===== src/rtl/alu_pkg.sv =====
// Shared definitions for the byte-framed ALU operation sequencer:
// opcode constants, FSM state encoding and default widths.
package alu_pkg;

    localparam int DATA_WIDTH_DEF     = 8;
    localparam int MODE_WIDTH_DEF     = 6;
    localparam int TIMEOUT_CYCLES_DEF = 1000;

    localparam logic [5:0] OP_ADD = 6'b100000;
    localparam logic [5:0] OP_SUB = 6'b100010;
    localparam logic [5:0] OP_AND = 6'b100100;
    localparam logic [5:0] OP_OR  = 6'b100101;
    localparam logic [5:0] OP_XOR = 6'b100110;
    localparam logic [5:0] OP_SRA = 6'b000011;
    localparam logic [5:0] OP_SRL = 6'b000010;
    localparam logic [5:0] OP_NOR = 6'b100111;

    typedef enum logic [2:0] {
        S_GET_A,
        S_GET_B,
        S_GET_OP,
        S_EXEC,
        S_SEND
    } state_t;

    // Top two bits must be clear; the low six must be one of the supported codes.
    function automatic logic opcode_valid(input logic [7:0] op_byte);
        logic ok;
        ok = 1'b0;
        if (op_byte[7:6] == 2'b00) begin
            case (op_byte[5:0])
                OP_ADD, OP_SUB, OP_AND, OP_OR,
                OP_XOR, OP_SRA, OP_SRL, OP_NOR: ok = 1'b1;
                default:                        ok = 1'b0;
            endcase
        end
        return ok;
    endfunction

endpackage


===== src/rtl/alu_op_sequencer_if.sv =====
// Bus bundle between the sequencer (slave) and its surroundings: receiver,
// transmitter and the external ALU (master side).
interface alu_op_sequencer_if #(
    parameter int DATA_WIDTH = 8,
    parameter int MODE_WIDTH = 6
);
    logic [7:0]                   i_rx_data;
    logic                         i_rx_valid;
    logic signed [DATA_WIDTH-1:0] o_alu_a;
    logic signed [DATA_WIDTH-1:0] o_alu_b;
    logic [MODE_WIDTH-1:0]        o_alu_mode;
    logic [DATA_WIDTH-1:0]        i_alu_result;
    logic [7:0]                   o_tx_data;
    logic                         o_tx_valid;
    logic                         i_tx_ready;

    modport slave (
        input  i_rx_data, i_rx_valid, i_alu_result, i_tx_ready,
        output o_alu_a, o_alu_b, o_alu_mode, o_tx_data, o_tx_valid
    );

    modport master (
        output i_rx_data, i_rx_valid, i_alu_result, i_tx_ready,
        input  o_alu_a, o_alu_b, o_alu_mode, o_tx_data, o_tx_valid
    );

endinterface


===== src/rtl/byte_timeout_counter.sv =====
// Inter-byte idle counter; expired stays high once LIMIT idle cycles
// have been counted, until cleared.
module byte_timeout_counter #(
    parameter int LIMIT = 1000
) (
    input  logic i_clk,
    input  logic i_rst_n,
    input  logic clear,
    input  logic enable,
    output logic expired
);

    localparam int CW = $clog2(LIMIT + 1);

    logic [CW-1:0] count_q;

    assign expired = (count_q == CW'(LIMIT));

    always_ff @(posedge i_clk or negedge i_rst_n) begin
        if (!i_rst_n) begin
            count_q <= '0;
        end else if (clear) begin
            count_q <= '0;
        end else if (enable && !expired) begin
            count_q <= count_q + 1'b1;
        end
    end

endmodule


===== src/rtl/alu_op_sequencer.sv =====
// Collects an (A, B, opcode) byte frame, drives the external ALU, and hands
// the result byte to the transmitter with a valid/ready handshake.
//
// state    | meaning
// S_GET_A  | idle, waiting for operand A byte
// S_GET_B  | waiting for operand B byte (timeout armed)
// S_GET_OP | waiting for opcode byte (timeout armed)
// S_EXEC   | one cycle for the external ALU result to settle
// S_SEND   | result byte offered until the transmitter accepts it
module alu_op_sequencer
    import alu_pkg::*;
#(
    parameter int DATA_WIDTH     = DATA_WIDTH_DEF,
    parameter int MODE_WIDTH     = MODE_WIDTH_DEF,
    parameter int TIMEOUT_CYCLES = TIMEOUT_CYCLES_DEF
) (
    input  logic                i_clk,
    input  logic                i_rst_n,
    alu_op_sequencer_if.slave   bus,
    output logic                o_busy,
    output logic                o_err
);

    state_t                state_q, state_d;
    logic [DATA_WIDTH-1:0] a_q, a_d;
    logic [DATA_WIDTH-1:0] b_q, b_d;
    logic [MODE_WIDTH-1:0] mode_q, mode_d;
    logic [7:0]            tx_data_q, tx_data_d;
    logic                  tx_valid_q, tx_valid_d;
    logic                  err_q, err_d;
    logic                  tmo_clear, tmo_enable, tmo_expired;
    logic [7:0]            rx_byte;

    assign rx_byte = bus.i_rx_data;

    byte_timeout_counter #(
        .LIMIT (TIMEOUT_CYCLES)
    ) u_timeout (
        .i_clk   (i_clk),
        .i_rst_n (i_rst_n),
        .clear   (tmo_clear),
        .enable  (tmo_enable),
        .expired (tmo_expired)
    );

    always_ff @(posedge i_clk or negedge i_rst_n) begin
        if (!i_rst_n) begin
            state_q    <= S_GET_A;
            a_q        <= '0;
            b_q        <= '0;
            mode_q     <= '0;
            tx_data_q  <= '0;
            tx_valid_q <= 1'b0;
            err_q      <= 1'b0;
        end else begin
            state_q    <= state_d;
            a_q        <= a_d;
            b_q        <= b_d;
            mode_q     <= mode_d;
            tx_data_q  <= tx_data_d;
            tx_valid_q <= tx_valid_d;
            err_q      <= err_d;
        end
    end

    always_comb begin
        state_d    = state_q;
        a_d        = a_q;
        b_d        = b_q;
        mode_d     = mode_q;
        tx_data_d  = tx_data_q;
        tx_valid_d = tx_valid_q;
        err_d      = 1'b0;
        tmo_clear  = 1'b0;
        tmo_enable = 1'b0;

        case (state_q)
            S_GET_A: begin
                tmo_clear = 1'b1;
                if (bus.i_rx_valid) begin
                    a_d     = rx_byte;
                    state_d = S_GET_B;
                end
            end
            S_GET_B: begin
                // An expired frame wins over a byte arriving in the same cycle.
                if (tmo_expired) begin
                    err_d     = 1'b1;
                    tmo_clear = 1'b1;
                    state_d   = S_GET_A;
                end else if (bus.i_rx_valid) begin
                    b_d       = rx_byte;
                    tmo_clear = 1'b1;
                    state_d   = S_GET_OP;
                end else begin
                    tmo_enable = 1'b1;
                end
            end
            S_GET_OP: begin
                if (tmo_expired) begin
                    err_d     = 1'b1;
                    tmo_clear = 1'b1;
                    state_d   = S_GET_A;
                end else if (bus.i_rx_valid) begin
                    tmo_clear = 1'b1;
                    if (opcode_valid(rx_byte)) begin
                        mode_d  = rx_byte[MODE_WIDTH-1:0];
                        state_d = S_EXEC;
                    end else begin
                        err_d   = 1'b1;
                        state_d = S_GET_A;
                    end
                end else begin
                    tmo_enable = 1'b1;
                end
            end
            S_EXEC: begin
                tx_data_d  = bus.i_alu_result;
                tx_valid_d = 1'b1;
                state_d    = S_SEND;
            end
            S_SEND: begin
                if (bus.i_tx_ready) begin
                    tx_valid_d = 1'b0;
                    state_d    = S_GET_A;
                end
            end
            default: begin
                state_d = S_GET_A;
            end
        endcase
    end

    assign bus.o_alu_a    = a_q;
    assign bus.o_alu_b    = b_q;
    assign bus.o_alu_mode = mode_q;
    assign bus.o_tx_data  = tx_data_q;
    assign bus.o_tx_valid = tx_valid_q;
    assign o_busy         = (state_q == S_EXEC) || (state_q == S_SEND);
    assign o_err          = err_q;

endmodule


===== src/flat_wrapper.sv =====
// flat-port wrapper written by rule: the top's interface ports become plain ports
module alu_op_sequencer_flat import alu_pkg::*;
#(
    parameter int DATA_WIDTH     = DATA_WIDTH_DEF,
    parameter int MODE_WIDTH     = MODE_WIDTH_DEF,
    parameter int TIMEOUT_CYCLES = TIMEOUT_CYCLES_DEF
)
  (i_clk, i_rst_n, o_busy, o_err, bus_i_rx_data, bus_i_rx_valid, bus_i_alu_result, bus_i_tx_ready, bus_o_alu_a, bus_o_alu_b, bus_o_alu_mode, bus_o_tx_data, bus_o_tx_valid);
  alu_op_sequencer_if #(.DATA_WIDTH(DATA_WIDTH), .MODE_WIDTH(MODE_WIDTH)) bus_i ();
  input  logic i_clk;
  input  logic i_rst_n;
  output logic o_busy;
  output logic o_err;
  input wire logic [$bits(bus_i.i_rx_data)-1:0] bus_i_rx_data;
  input wire logic [$bits(bus_i.i_rx_valid)-1:0] bus_i_rx_valid;
  input wire logic [$bits(bus_i.i_alu_result)-1:0] bus_i_alu_result;
  input wire logic [$bits(bus_i.i_tx_ready)-1:0] bus_i_tx_ready;
  output wire logic [$bits(bus_i.o_alu_a)-1:0] bus_o_alu_a;
  output wire logic [$bits(bus_i.o_alu_b)-1:0] bus_o_alu_b;
  output wire logic [$bits(bus_i.o_alu_mode)-1:0] bus_o_alu_mode;
  output wire logic [$bits(bus_i.o_tx_data)-1:0] bus_o_tx_data;
  output wire logic [$bits(bus_i.o_tx_valid)-1:0] bus_o_tx_valid;
  assign bus_i.i_rx_data = bus_i_rx_data;
  assign bus_i.i_rx_valid = bus_i_rx_valid;
  assign bus_i.i_alu_result = bus_i_alu_result;
  assign bus_i.i_tx_ready = bus_i_tx_ready;
  assign bus_o_alu_a = bus_i.o_alu_a;
  assign bus_o_alu_b = bus_i.o_alu_b;
  assign bus_o_alu_mode = bus_i.o_alu_mode;
  assign bus_o_tx_data = bus_i.o_tx_data;
  assign bus_o_tx_valid = bus_i.o_tx_valid;
  alu_op_sequencer #(.DATA_WIDTH(DATA_WIDTH), .MODE_WIDTH(MODE_WIDTH), .TIMEOUT_CYCLES(TIMEOUT_CYCLES)) u_core (.i_clk(i_clk), .i_rst_n(i_rst_n), .bus(bus_i), .o_busy(o_busy), .o_err(o_err));
endmodule

===== config.mk =====
export PLATFORM = asap7
export DESIGN_NAME = alu_op_sequencer_flat
export DESIGN_NICKNAME = d
export VERILOG_FILES = /design/src/rtl/alu_pkg.sv /design/src/rtl/alu_op_sequencer_if.sv /design/src/rtl/byte_timeout_counter.sv /design/src/rtl/alu_op_sequencer.sv /design/src/flat_wrapper.sv
export SDC_FILE = /design/constraint.sdc
export NUM_CORES = 1
export LEC_CHECK = 0
export ABC_CLOCK_PERIOD_IN_PS = 365
export BUFFER_PORTS_ARGS = -buffer_cell BUFx3_ASAP7_75t_R
export CAP_MARGIN = 20
export CORE_MARGIN = 1.5
export CORE_UTILIZATION = 55
export CORNER = TC
export DETAILED_ROUTE_END_ITERATION = 8
export PLACE_DENSITY = 0.91
export SYNTH_ARGS = -nofsm -noshare
export SYNTH_HDL_FRONTEND = slang
export SYNTH_SLANG_ARGS = --single-unit

===== constraint.sdc =====
# times in ps, capacitances in fF
create_clock -name i_clk -period 365 [get_ports i_clk]
set_clock_uncertainty 5 [all_clocks]
set_input_delay 54.75 -clock i_clk [delete_from_list [all_inputs] [get_ports i_clk]]
set_output_delay 54.75 -clock i_clk [all_outputs]
set_load 1 [all_outputs]

* After elaboration in Yosys (flattened, before gate mapping)
Index checks and enable logic that the tools add are counted.
** Cells by class
- Add/sub/neg operators :: 1
- Multiply operators :: 0
- Div/mod/pow operators :: 0
- $lt $le $gt $ge :: 0
- Equality and inequality tests :: 17
- Shift-type cells :: 0
- Mux-type cells :: 28
- Bitwise operators :: 1
- Reduce and logical (&&, ||, !) cells :: 14
** Operator list (count)
- $eq A6 B6 Y1 const B :: 6
- $mux W10 :: 2
- $mux W3 :: 6
- $mux W1 :: 15
- $pmux W3 S5 :: 1
- $eq A6 B2 Y1 const B :: 2
- $add A10 B1 Y10 const B :: 1
- $eq A10 B10 Y1 const B :: 1
- $reduce_and A4 Y1 :: 2
- $reduce_or A8 Y1 :: 1
- $eq A3 B2 Y1 const B :: 2
- $ne A3 B3 Y1 const B :: 2
- $pmux W1 S2 :: 3
- $ne A2 B2 Y1 const B :: 2
- $reduce_and A2 Y1 :: 2
- $reduce_bool A2 Y1 :: 2
- $eq A3 B1 Y1 const B :: 1
- $eq A3 B3 Y1 const B :: 1
- $logic_not A3 Y1 :: 1
- $reduce_and A3 Y1 :: 1
- $logic_not A2 Y1 :: 1
- $mux W2 :: 1
- $reduce_or A2 Y1 :: 1
- $logic_and A1 B1 Y1 :: 1
- other kinds (3) :: 3
** Storage, ports and cells
- Bits in registers :: 45
- Bits in latches :: 0
- Memory bits (writable) :: 0
- Bits in read-only memories :: 0
- Input bits :: 20
- Output and inout bits :: 33
- Word-level logic and storage cells :: 69
- Memories :: 0

* Logic depth before layout (Yosys ltp)
Gate-level depths: netlist of the first run.
- Depth after elaboration :: 11
- Mapped depth :: 8
- Depth with buffers taken out :: 5

* Cells and area by module
From an unflattened synthesis of the first run, not the netlist that was laid out.
** Unflattened totals
- Cell total of the unflattened synthesis :: 225
- Area, all modules :: 32.834 um^2
** Modules (own cells, without submodules)
- alu_op_sequencer :: instances 1, cells each 174, area an instance 24.844 um^2, sequential area each 13.268 um^2
- byte_timeout_counter :: instances 1, cells each 51, area an instance 7.990 um^2, sequential area each 3.791 um^2

* Worst setup path after synthesis of the first run
OpenSTA, ideal clock, no wires.
- Path type :: reg2reg
- Start point :: register u_core.u_timeout.count_q[6]
- End point :: register u_core.b_q[6] (netlist: u_core.bus.o_alu_b[6])
- Library setup time :: 18.7 ps
- Arrival time :: 278.3 ps
- Data required time :: 341.3 ps
- Setup slack :: 63.0 ps
- Stages on the path, launching flop included :: 8
- Path buffers :: 2
- Clock period less this slack :: 302.0 ps
- Cells stage by stage :: DFFASRHQNx1 -> OR4x1 -> OR4x2 -> OA211x2 -> BUFx6f -> BUFx12f -> NOR2x1 -> AO21x2
** Between the ends
- Longest elaborated chain between the ends :: 3
** Ends and longest elaborated chain
- start: declaration :: RTL line byte_timeout_counter.sv:15 : logic [CW-1:0] count_q;
- start signal: assignment :: RTL line byte_timeout_counter.sv:25 : count_q <= count_q + 1'b1;
- $eq A10 B10 Y1 :: RTL line byte_timeout_counter.sv:17 : assign expired = (count_q == CW'(LIMIT));
- $not A1 Y1 (no line)
- $reduce_and A3 Y1 (no line)
- end signal: assignment :: RTL line alu_op_sequencer.sv:50 : b_q <= '0;
- end signal: assignment :: RTL line alu_op_sequencer.sv:58 : b_q <= b_d;
- end: declaration :: RTL line alu_op_sequencer.sv:26 : logic [DATA_WIDTH-1:0] b_q, b_d;
Every way passes these cells.
A chain may end at the register's enable or synchronous reset.

* Final worst setup path of the first run
- Start point :: register u_core.state_q[0]
- End point :: output o_busy
** Between the ends
- Longest elaborated chain between the ends :: 2
- Elaborated cells between the ends (all ways) :: 3
- Those cells by class :: eq/ne: 2; reduce/logical: 1
** Ends and longest elaborated chain
- start: declaration :: RTL line alu_op_sequencer.sv:24 : state_t state_q, state_d;
- start signal: assignment :: RTL line alu_op_sequencer.sv:56 : state_q <= state_d;
- $eq A3 B2 Y1 or $eq A3 B3 Y1 (tied branches) :: RTL line alu_op_sequencer.sv:139 : assign o_busy = (state_q == S_EXEC) || (state_q == S_SEND);
- $logic_or A1 B1 Y1 * :: RTL line alu_op_sequencer.sv:139
- end: declaration :: RTL line flat_wrapper.sv:12 : output logic o_busy;
Mark *: on every way between the ends. The rest lies on a longest branch, timed or not.

==> impl_metrics.json, run 1 <==
{
  "endpoint_kind": "output pin",
  "grt_usage_pct": 6.78,
  "final_nets": 339,
  "fin_ws_ps": 41.4,
  "num_rows": 27,
  "cts.sinks": 45,
  "die_w_um": 10.6,
  "critPathBufInv": 1,
  "layout_min_cycle_time_ps": 324,
  "num_vias": 2197,
  "clk_path_buf_depth": 2,
  "p_per_area_mw_per_mm2": 14200,
  "worst-r2r-cell-count": 5,
  "ios": 53,
  "ys_warn_count": 1,
  "peakVddDrop_mv": 3.06,
  "dp_hpwl_um": 474,
  "yosys_most_used_dff": "DFFASRHQNx1",
  "status": "finished, final reports clean",
  "fin_cells": 373,
  "clock.fmax_mhz": 3090,
  "ys_async_sr_fraction_pct": 100,
  "cts_max_level": 2,
  "rsz0062_at_grt": "false",
  "cts_made_buffers": 5,
  "cap_violations": 0,
  "crit_arrival_ps": 264,
  "cts_resized": 0,
  "hold_path_class": "in2async",
  "avgRoutedWirePerCell_um": 1.60,
  "cts_tree": "done",
  "netlist_instances": 222,
  "avgSynthCellArea_sq_um": 0.144,
  "detail_route.iter0.violations": 53,
  "area.growth.synth_to_final_pct": 24.9,
  "final_cell_mix": "BUFx3, DFFASRHQNx1, TIEHIx1, INVx1, AO21x1",
  "start_util_pct": 57.7,
  "p_leak_nw": 27.1,
  "ant_nets": 0,
  "timing.rr.start": "u_core.u_timeout.count_q[6]",
  "grt_max_degree": 46,
  "yosysSeqAreaShare_pct": 53.3,
  "io_buffers": 52,
  "grt_pass1_wl_um": 986,
  "syn_area_sq_um": 32.0,
  "place_inst": 366,
  "path_class": "reg2out",
  "fp.dieH_um": 10.6,
  "dr.pass1.iters": 3,
  "cp-start-kind": "register",
  "cts.clk_slew.worst_paths_ps": 36,
  "cts_hold_buffers": 0,
  "critPathTopFamily": "flip-flops",
  "setup-tns-final_ps": 0,
  "stdcell_area_sq_um": 40.0,
  "path_max_fanout": 9,
  "routabilityCongestion": 0.522,
  "final_common_cell": "BUFx3",
  "overflow": 0,
  "fp.coreArea_sq_um": 55.5,
  "clock_latency_ps": 53,
  "place_area_sq_um": 39.4,
  "critical-path-max-stage-delay_ps": 87,
  "crit_path_cell_trace": "NOR2x1, AND2x2, AO21x1, BUFx3",
  "final-max-slew-violation-count": 0,
  "required_ps": 305,
  "ys_types": 28,
  "die-area_sq_um": 113,
  "cts_setup_buffers": 0,
  "synth-seq-cells": 45,
  "pre_cts_ws_ps": 56.8,
  "holdWs_ps": 7.51,
  "r2r-end": "u_core.bus.o_alu_b[5]",
  "hold_viol": 0,
  "diodes": 0,
  "rrSetupSlack_ps": 49,
  "cp_slowest_cell": "DFFASRHQNx1",
  "slew_headroom_pct": 55.7,
  "fin_crit_sh_pct": 88.7,
  "drc": 0,
  "wl_um": 598,
  "final-setup-viol-count": 0,
  "worstMarginPinSlew_ps": 142,
  "drive_above_1_share_pct": 29.2,
  "root_buffer": "BUFx2",
  "grt_pass1_vias": 2092,
  "via_per_inst": 5.89
}
-- worst register-to-register path: stages (launching register included) --
cell	delay (ps)
DFFASRHQNx1	80
OR4x1	51
OR4x2	60
OA211x2	65
NOR2x1	21
AO21x2	20
-- registers in the layout, indices dropped and copies added (netlist names) --
register / cells
u_core.bus.o_alu_a: 8
u_core.bus.o_alu_b: 8
u_core.bus.o_alu_mode: 6
u_core.bus.o_tx_data: 8
u_core.bus.o_tx_valid: 1
u_core.o_err: 1
u_core.state_q: 3
u_core.u_timeout.count_q: 10
-- per-stage QoR --
step,util [%],power (W)
final,72.0,0.000566
after global routing,72.0,0.000588
after CTS,72.0,0.000569
after detailed placement,70.9,0.000504
after global placement,70.9,0.000498
after floorplan,-,0.000422
-- where the power goes --
part	switching (W)	leakage (nW)	internal, W
registers	0.0000361	7.20	0.000191
clock network	0.0000420	0.648	0.0000259
logic	0.000125	19.2	0.000146
-- logic make-up after synthesis --
| family | share of synthesized area (%) |
|---|---|
| other | 0.137 |
| buffers and inverters | 8.34 |
| XOR/XNOR | 2.00 |
| AND/OR/NAND/NOR | 20.7 |
| AO/OA/AOI/OAI | 15.5 |
| flip-flops | 53.3 |
-- synthesized netlist by cell type, types with 2 or more instances --
cell type	instances	area, sq um
NOR2x1	18	1.57
BUFx2	4	0.292
AND2x2	9	0.787
AO21x2	8	0.816
NAND2x1	6	0.525
AND4x1	4	0.408
OR3x1	7	0.612
INVx1	43	1.88
OR2x2	4	0.350
DFFASRHQNx1	45	17.1
AND3x1	20	1.75
OA211x2	2	0.233
OA21x2	3	0.306
XOR2x2	4	0.642
OAI21x1	8	0.933
AO21x1	24	2.10
OR4x1	2	0.204
-- per-layer routing --
metal  track usage [%]  wire length (um)
M2                14.9               215
M3                13.6               308
M4                2.02                46
M5                2.46                27
M6                   0                 0
M7                   0                 0
-- area by class of cell --
class	instances	area, sq um
clock buffers	7	0.612
inverters	43	1.88
tie cells	45	1.97
well taps	54	1.57
multi-input cells	126	12.2
flip-flops and latches	45	17.1
repair buffers	53	4.64
fillers	297	15.5
-- worst max-delay path by stage --
stage,depth (start not counted),start,to,slack (ps)
6_report,4,u_core.state_q[0],o_busy,41
5_1_grt,4,u_core.state_q[0],o_busy,31
4_1_cts,4,u_core.state_q[0],o_busy,41
3_5_place_dp,5,u_core.u_timeout.count_q[6],u_core.bus.o_alu_b[3],57
3_3_place_gp,5,u_core.u_timeout.count_q[6],u_core.bus.o_alu_mode[4],65
2_1_floorplan,7,u_core.u_timeout.count_q[6],u_core.bus.o_alu_b[6],63
No activity file was read; power rests on OpenSTA's default activity.
==> run 2: changes to the inputs <==
--- a/config.mk
+++ b/config.mk
@@ -13,6 +13,7 @@
 export CORNER = TC
 export DETAILED_ROUTE_END_ITERATION = 8
 export PLACE_DENSITY = 0.91
+export RECOVER_POWER = 25
 export SYNTH_ARGS = -nofsm -noshare
 export SYNTH_HDL_FRONTEND = slang
 export SYNTH_SLANG_ARGS = --single-unit
==> run 2 against run 1 <==
Routed wire length stayed put; critical path depth did not move; global-route usage unchanged; first-iteration DRC count unchanged; via count unchanged; critical endpoint unchanged.
==> impl_metrics.json, run 2 (synthesis gave the netlist of run 1 again) <==
{
  "endpoint_kind": "output pin",
  "final-max-slew-violation-count": 0,
  "cap_violations": 0,
  "p_leak_nw": 27.0,
  "avgRoutedWirePerCell_um": 1.60,
  "peakVddDrop_mv": 3.06,
  "critPathTopFamily": "flip-flops",
  "fp.coreArea_sq_um": 55.5,
  "final-setup-viol-count": 0,
  "dr.pass1.iters": 3,
  "die_w_um": 10.6,
  "ios": 53,
  "cp_slowest_cell": "DFFASRHQNx1",
  "gr-usage-m4_pct": 2.02,
  "critPathBufInv": 1,
  "place_area_sq_um": 39.4,
  "timing.rr.start": "u_core.u_timeout.count_q[6]",
  "largest_reg_flops": 10,
  "globalRoutem2Util_pct": 14.9,
  "crit_start": "u_core.state_q[0]",
  "die-area_sq_um": 113,
  "num_vias": 2197,
  "stdcell_area_sq_um": 39.9,
  "dp_hpwl_um": 474,
  "cts_max_level": 2,
  "grt_usage_pct": 6.78,
  "grt_use_m3_pct": 13.6,
  "cts.sinks": 45,
  "diodes": 0,
  "via_per_inst": 5.89,
  "cts_hold_buffers": 0,
  "crit_path_cell_trace": "NOR2x1, AND2x2, AO21x1, BUFx3",
  "final_nets": 339,
  "root_buffer": "BUFx2",
  "routabilityCongestion": 0.522,
  "ant_nets": 0,
  "drive_above_1_share_pct": 29.2,
  "clock_latency_ps": 53,
  "cts_made_buffers": 5,
  "layout_min_cycle_time_ps": 324,
  "fin_crit_sh_pct": 88.7,
  "cp-start-kind": "register",
  "cts_tree": "done",
  "grt_pass1_vias": 2092,
  "overflow": 0,
  "hold_path_class": "in2reg",
  "hold_viol": 0,
  "setup-tns-final_ps": 0,
  "final_cell_mix": "BUFx3, DFFASRHQNx1, TIEHIx1, INVx1, AO21x1",
  "drc": 0,
  "wl_um": 598,
  "status": "finished, final reports clean",
  "grt_pass1_wl_um": 986,
  "clk_path_buf_depth": 2,
  "rsz0062_at_grt": "false",
  "area.growth.synth_to_final_pct": 24.8,
  "largest_register": "u_core.u_timeout.count_q",
  "path_class": "reg2out",
  "fp.dieH_um": 10.6,
  "required_ps": 305,
  "clock.fmax_mhz": 3090,
  "final_common_cell": "BUFx3",
  "grt_max_degree": 46,
  "cts_setup_buffers": 0,
  "cts_resized": 0,
  "path_max_fanout": 9,
  "io_buffers": 52,
  "min-delay-start": "bus_i_rx_data[7]",
  "cts.clk_slew.worst_paths_ps": 38,
  "crit_arrival_ps": 264,
  "slew_headroom_pct": 37.3,
  "nFillCells": 298,
  "detail_route.iter0.violations": 53,
  "grt.busiest_layer": "M2",
  "critical-path-max-stage-delay_ps": 87,
  "num_rows": 27,
  "start_util_pct": 57.7,
  "p_per_area_mw_per_mm2": 14200,
  "worstMarginPinSlew_ps": 201
}
==> run 2: changes by cell type in the layout (fill, tap and decap cells not counted) <==
cell,previous run,this run
BUFx2,6,7
BUFx3,53,52
==> run 2: final timing paths <==
kind                            slack [ps]  cells past startpoint                        to
worst max-delay path                    41                      4                    o_busy
worst min-delay path                    10                      2     u_core.bus.o_alu_a[7]
worst max register to register          49                      5     u_core.bus.o_alu_b[5]
worst min register to register          50                      1     u_core.bus.o_tx_valid
max in group asynchronous              281                      1  u_core.bus.o_alu_mode[1]
min in group asynchronous               27                      1   u_core.bus.o_tx_data[6]
==> run 2: worst reg2reg max path: stages (launching register included) <==
cell	delay, ps
DFFASRHQNx1	80
OR4x1	51
OR4x2	60
OA211x2	65
NOR2x1	21
AO21x2	20
==> run 2: through the flow <==
step                std cells  utilization (%)  setup WS [ps]  total power (W)  hold slack, ps
floorplan                 266                -           63.0         0.000422            28.6
global placement          366             70.9           65.0         0.000498            51.5
detailed placement        366             70.9           56.8         0.000504            52.2
CTS                       373             72.0           40.6         0.000569            9.62
global route              373             72.0           31.0         0.000588            7.06
finish                    373             72.0           41.4         0.000566            10.0
==> run 2: power by group <==
group / internal, W / leakage [nW] / total (W) / switching (W)
sequential: 0.000191 / 7.20 / 0.000227 / 0.0000361
clock: 0.0000259 / 0.648 / 0.0000679 / 0.0000420
combinational: 0.000146 / 19.2 / 0.000271 / 0.000125
total: 0.000363 / 27.0 / 0.000566 / 0.000203
==> run 2: area by class of cell <==
type	instances	area [sq um]	area share [%]
clock buffers	7	0.612	1.53
multi-input cells	126	12.2	30.6
inverters	43	1.88	4.71
well taps	54	1.57	3.94
repair buffers	53	4.62	11.6
tie cells	45	1.97	4.93
flip-flops and latches	45	17.1	42.7
==> run 2: routing by layer <==
layer / vias up / routed length [um]
M7: - / 0
M6: 0 / 0
M5: 0 / 27
M4: 37 / 46
M3: 125 / 308
M2: 1173 / 215
M1: 862 / -
==> run 3: changes to the inputs <==
--- a/config.mk
+++ b/config.mk
@@ -12,7 +12,7 @@
 export CORE_UTILIZATION = 55
 export CORNER = TC
 export DETAILED_ROUTE_END_ITERATION = 8
-export PLACE_DENSITY = 0.91
+export PLACE_DENSITY_LB_ADDON = 0.1
 export RECOVER_POWER = 25
 export SYNTH_ARGS = -nofsm -noshare
 export SYNTH_HDL_FRONTEND = slang
==> run 3 against run 2 <==
Die area unchanged; sequential share of layout area down 0.25 points; global-route usage down 0.32 points; setup slack worse by 3.9 ps; critical path type unchanged.
==> impl_metrics.json, run 3 (synthesis gave the netlist of run 1 again) <==
{
  "worstMarginPinSlew_ps": 195,
  "rrSetupSlack_ps": 53,
  "pre_cts_ws_ps": 59.2,
  "dp_hpwl_um": 443,
  "final-setup-viol-count": 0,
  "die_w_um": 10.6,
  "cts_setup_buffers": 0,
  "avgRoutedWirePerCell_um": 1.54,
  "grt_pass1_wl_um": 946,
  "p_leak_nw": 27.4,
  "min-delay-start": "bus_i_rx_data[6]",
  "fp.dieH_um": 10.6,
  "detail_route.iter0.violations": 26,
  "cap_violations": 0,
  "num_rows": 27,
  "nFillCells": 322,
  "cts_max_level": 2,
  "p_per_area_mw_per_mm2": 14400,
  "root_buffer": "BUFx2",
  "cts_tree": "done",
  "diodes": 0,
  "final-max-slew-violation-count": 0,
  "cts_made_buffers": 5,
  "area.growth.synth_to_final_pct": 25.6,
  "routabilityCongestion": 0.516,
  "dr.pass1.iters": 2,
  "path_max_fanout": 9,
  "cp-start-kind": "register",
  "required_ps": 305,
  "cts.clk_slew.worst_paths_ps": 41,
  "fin_crit_sh_pct": 89.7,
  "clock_latency_ps": 54,
  "hold-path-cell-count": 2,
  "ant_nets": 0,
  "r2r-end": "u_core.bus.o_alu_mode[4]",
  "wl_um": 575,
  "timing.rr.start": "u_core.u_timeout.count_q[7]",
  "status": "finished, final reports clean",
  "hold_viol": 0,
  "cts.sinks": 45,
  "rsz0062_at_grt": "false",
  "final_common_cell": "BUFx3",
  "path_class": "reg2out",
  "fin_ws_ps": 37.5,
  "drc": 0,
  "clk_path_buf_depth": 2,
  "die-area_sq_um": 113,
  "grt_pass1_vias": 2101,
  "cts_hold_buffers": 0,
  "slew_headroom_pct": 38.9,
  "start_util_pct": 57.7,
  "hold_path_class": "in2reg",
  "layout_min_cycle_time_ps": 327,
  "num_vias": 2207,
  "io_buffers": 52,
  "grt_max_degree": 46,
  "crit_arrival_ps": 268,
  "hold_end": "u_core.bus.o_alu_a[6]",
  "peakVddDrop_mv": 3.28,
  "clock.fmax_mhz": 3050,
  "setup-tns-final_ps": 0,
  "overflow": 0,
  "grt_usage_pct": 6.46,
  "fp.coreArea_sq_um": 55.5,
  "worst-r2r-cell-count": 5,
  "via_per_inst": 5.90,
  "largest_register": "u_core.u_timeout.count_q",
  "final_nets": 339,
  "cts_resized": 0,
  "endpoint_kind": "output pin",
  "largest_reg_flops": 10,
  "ios": 53,
  "final_cell_mix": "BUFx3, DFFASRHQNx1, TIEHIx1, INVx1, AO21x1",
  "drive_above_1_share_pct": 29.4
}
[run 3: cell types whose count changed in the layout (fill, tap and decap cells not counted), sizes merged]
cell	previous run	this run
BUF	60	61
[run 3: area by class of cell]
class | instances | area, sq um | area share, %
Tie cell | 45 | 1.97 | 4.90
Timing Repair Buffer | 53 | 4.62 | 11.5
Multi-Input combinational cell | 126 | 12.2 | 30.4
Inverter | 43 | 1.88 | 4.68
Tap cell | 54 | 1.57 | 3.92
Clock buffer | 8 | 0.846 | 2.10
Sequential cell | 45 | 17.1 | 42.5
[run 3: worst max-delay path by stage]
stage	startpoint	to	slack, ps	cells after the start
after floorplan	u_core.u_timeout.count_q[6]	u_core.bus.o_alu_b[6]	63	7
after detailed placement	u_core.u_timeout.count_q[6]	u_core.bus.o_alu_b[0]	59	5
after CTS	u_core.state_q[0]	o_busy	38	4
after global routing	u_core.state_q[0]	o_busy	27	4
after global placement	u_core.u_timeout.count_q[6]	u_core.bus.o_alu_b[6]	64	5
final	u_core.state_q[0]	o_busy	38	4
[run 3: per-layer routing]
layer	wire length, um	GRT usage, %	vias to the layer above
M2	212	13.8	1174
M1	-	-	863
M6	0	0	0
M3	279	13.2	128
M5	33	2.39	0
M7	0	0	-
M4	50	2.06	42
[run 3: metrics by stage]
step	power, W	instances	util, %	area (sq um)	hold slack [ps]
2_1_floorplan	0.000422	266	-	33.9	28.6
3_3_place_gp	0.000499	366	70.9	39.4	52.1
3_5_place_dp	0.000503	366	70.9	39.4	53.3
4_1_cts	0.000584	374	72.4	40.2	7.24
5_1_grt	0.000605	374	72.4	40.2	5.16
6_report	0.000580	374	72.4	40.2	7.25
[run 3: worst max-delay path: stages (launching register included)]
cell and delay [ps]:
DFFASRHQNx1 89, NOR2x1 47, AND2x2 36, AO21x1 23, BUFx3 18
[run 3: report_power, final]
| group | leakage [nW] | total, W | switching (W) | internal (W) |
|---|---|---|---|---|
| Clock | 1.02 | 0.0000840 | 0.0000444 | 0.0000395 |
| Combinational | 19.2 | 0.000269 | 0.000123 | 0.000146 |
| Sequential | 7.20 | 0.000227 | 0.0000359 | 0.000191 |
| Total | 27.4 | 0.000580 | 0.000203 | 0.000376 |
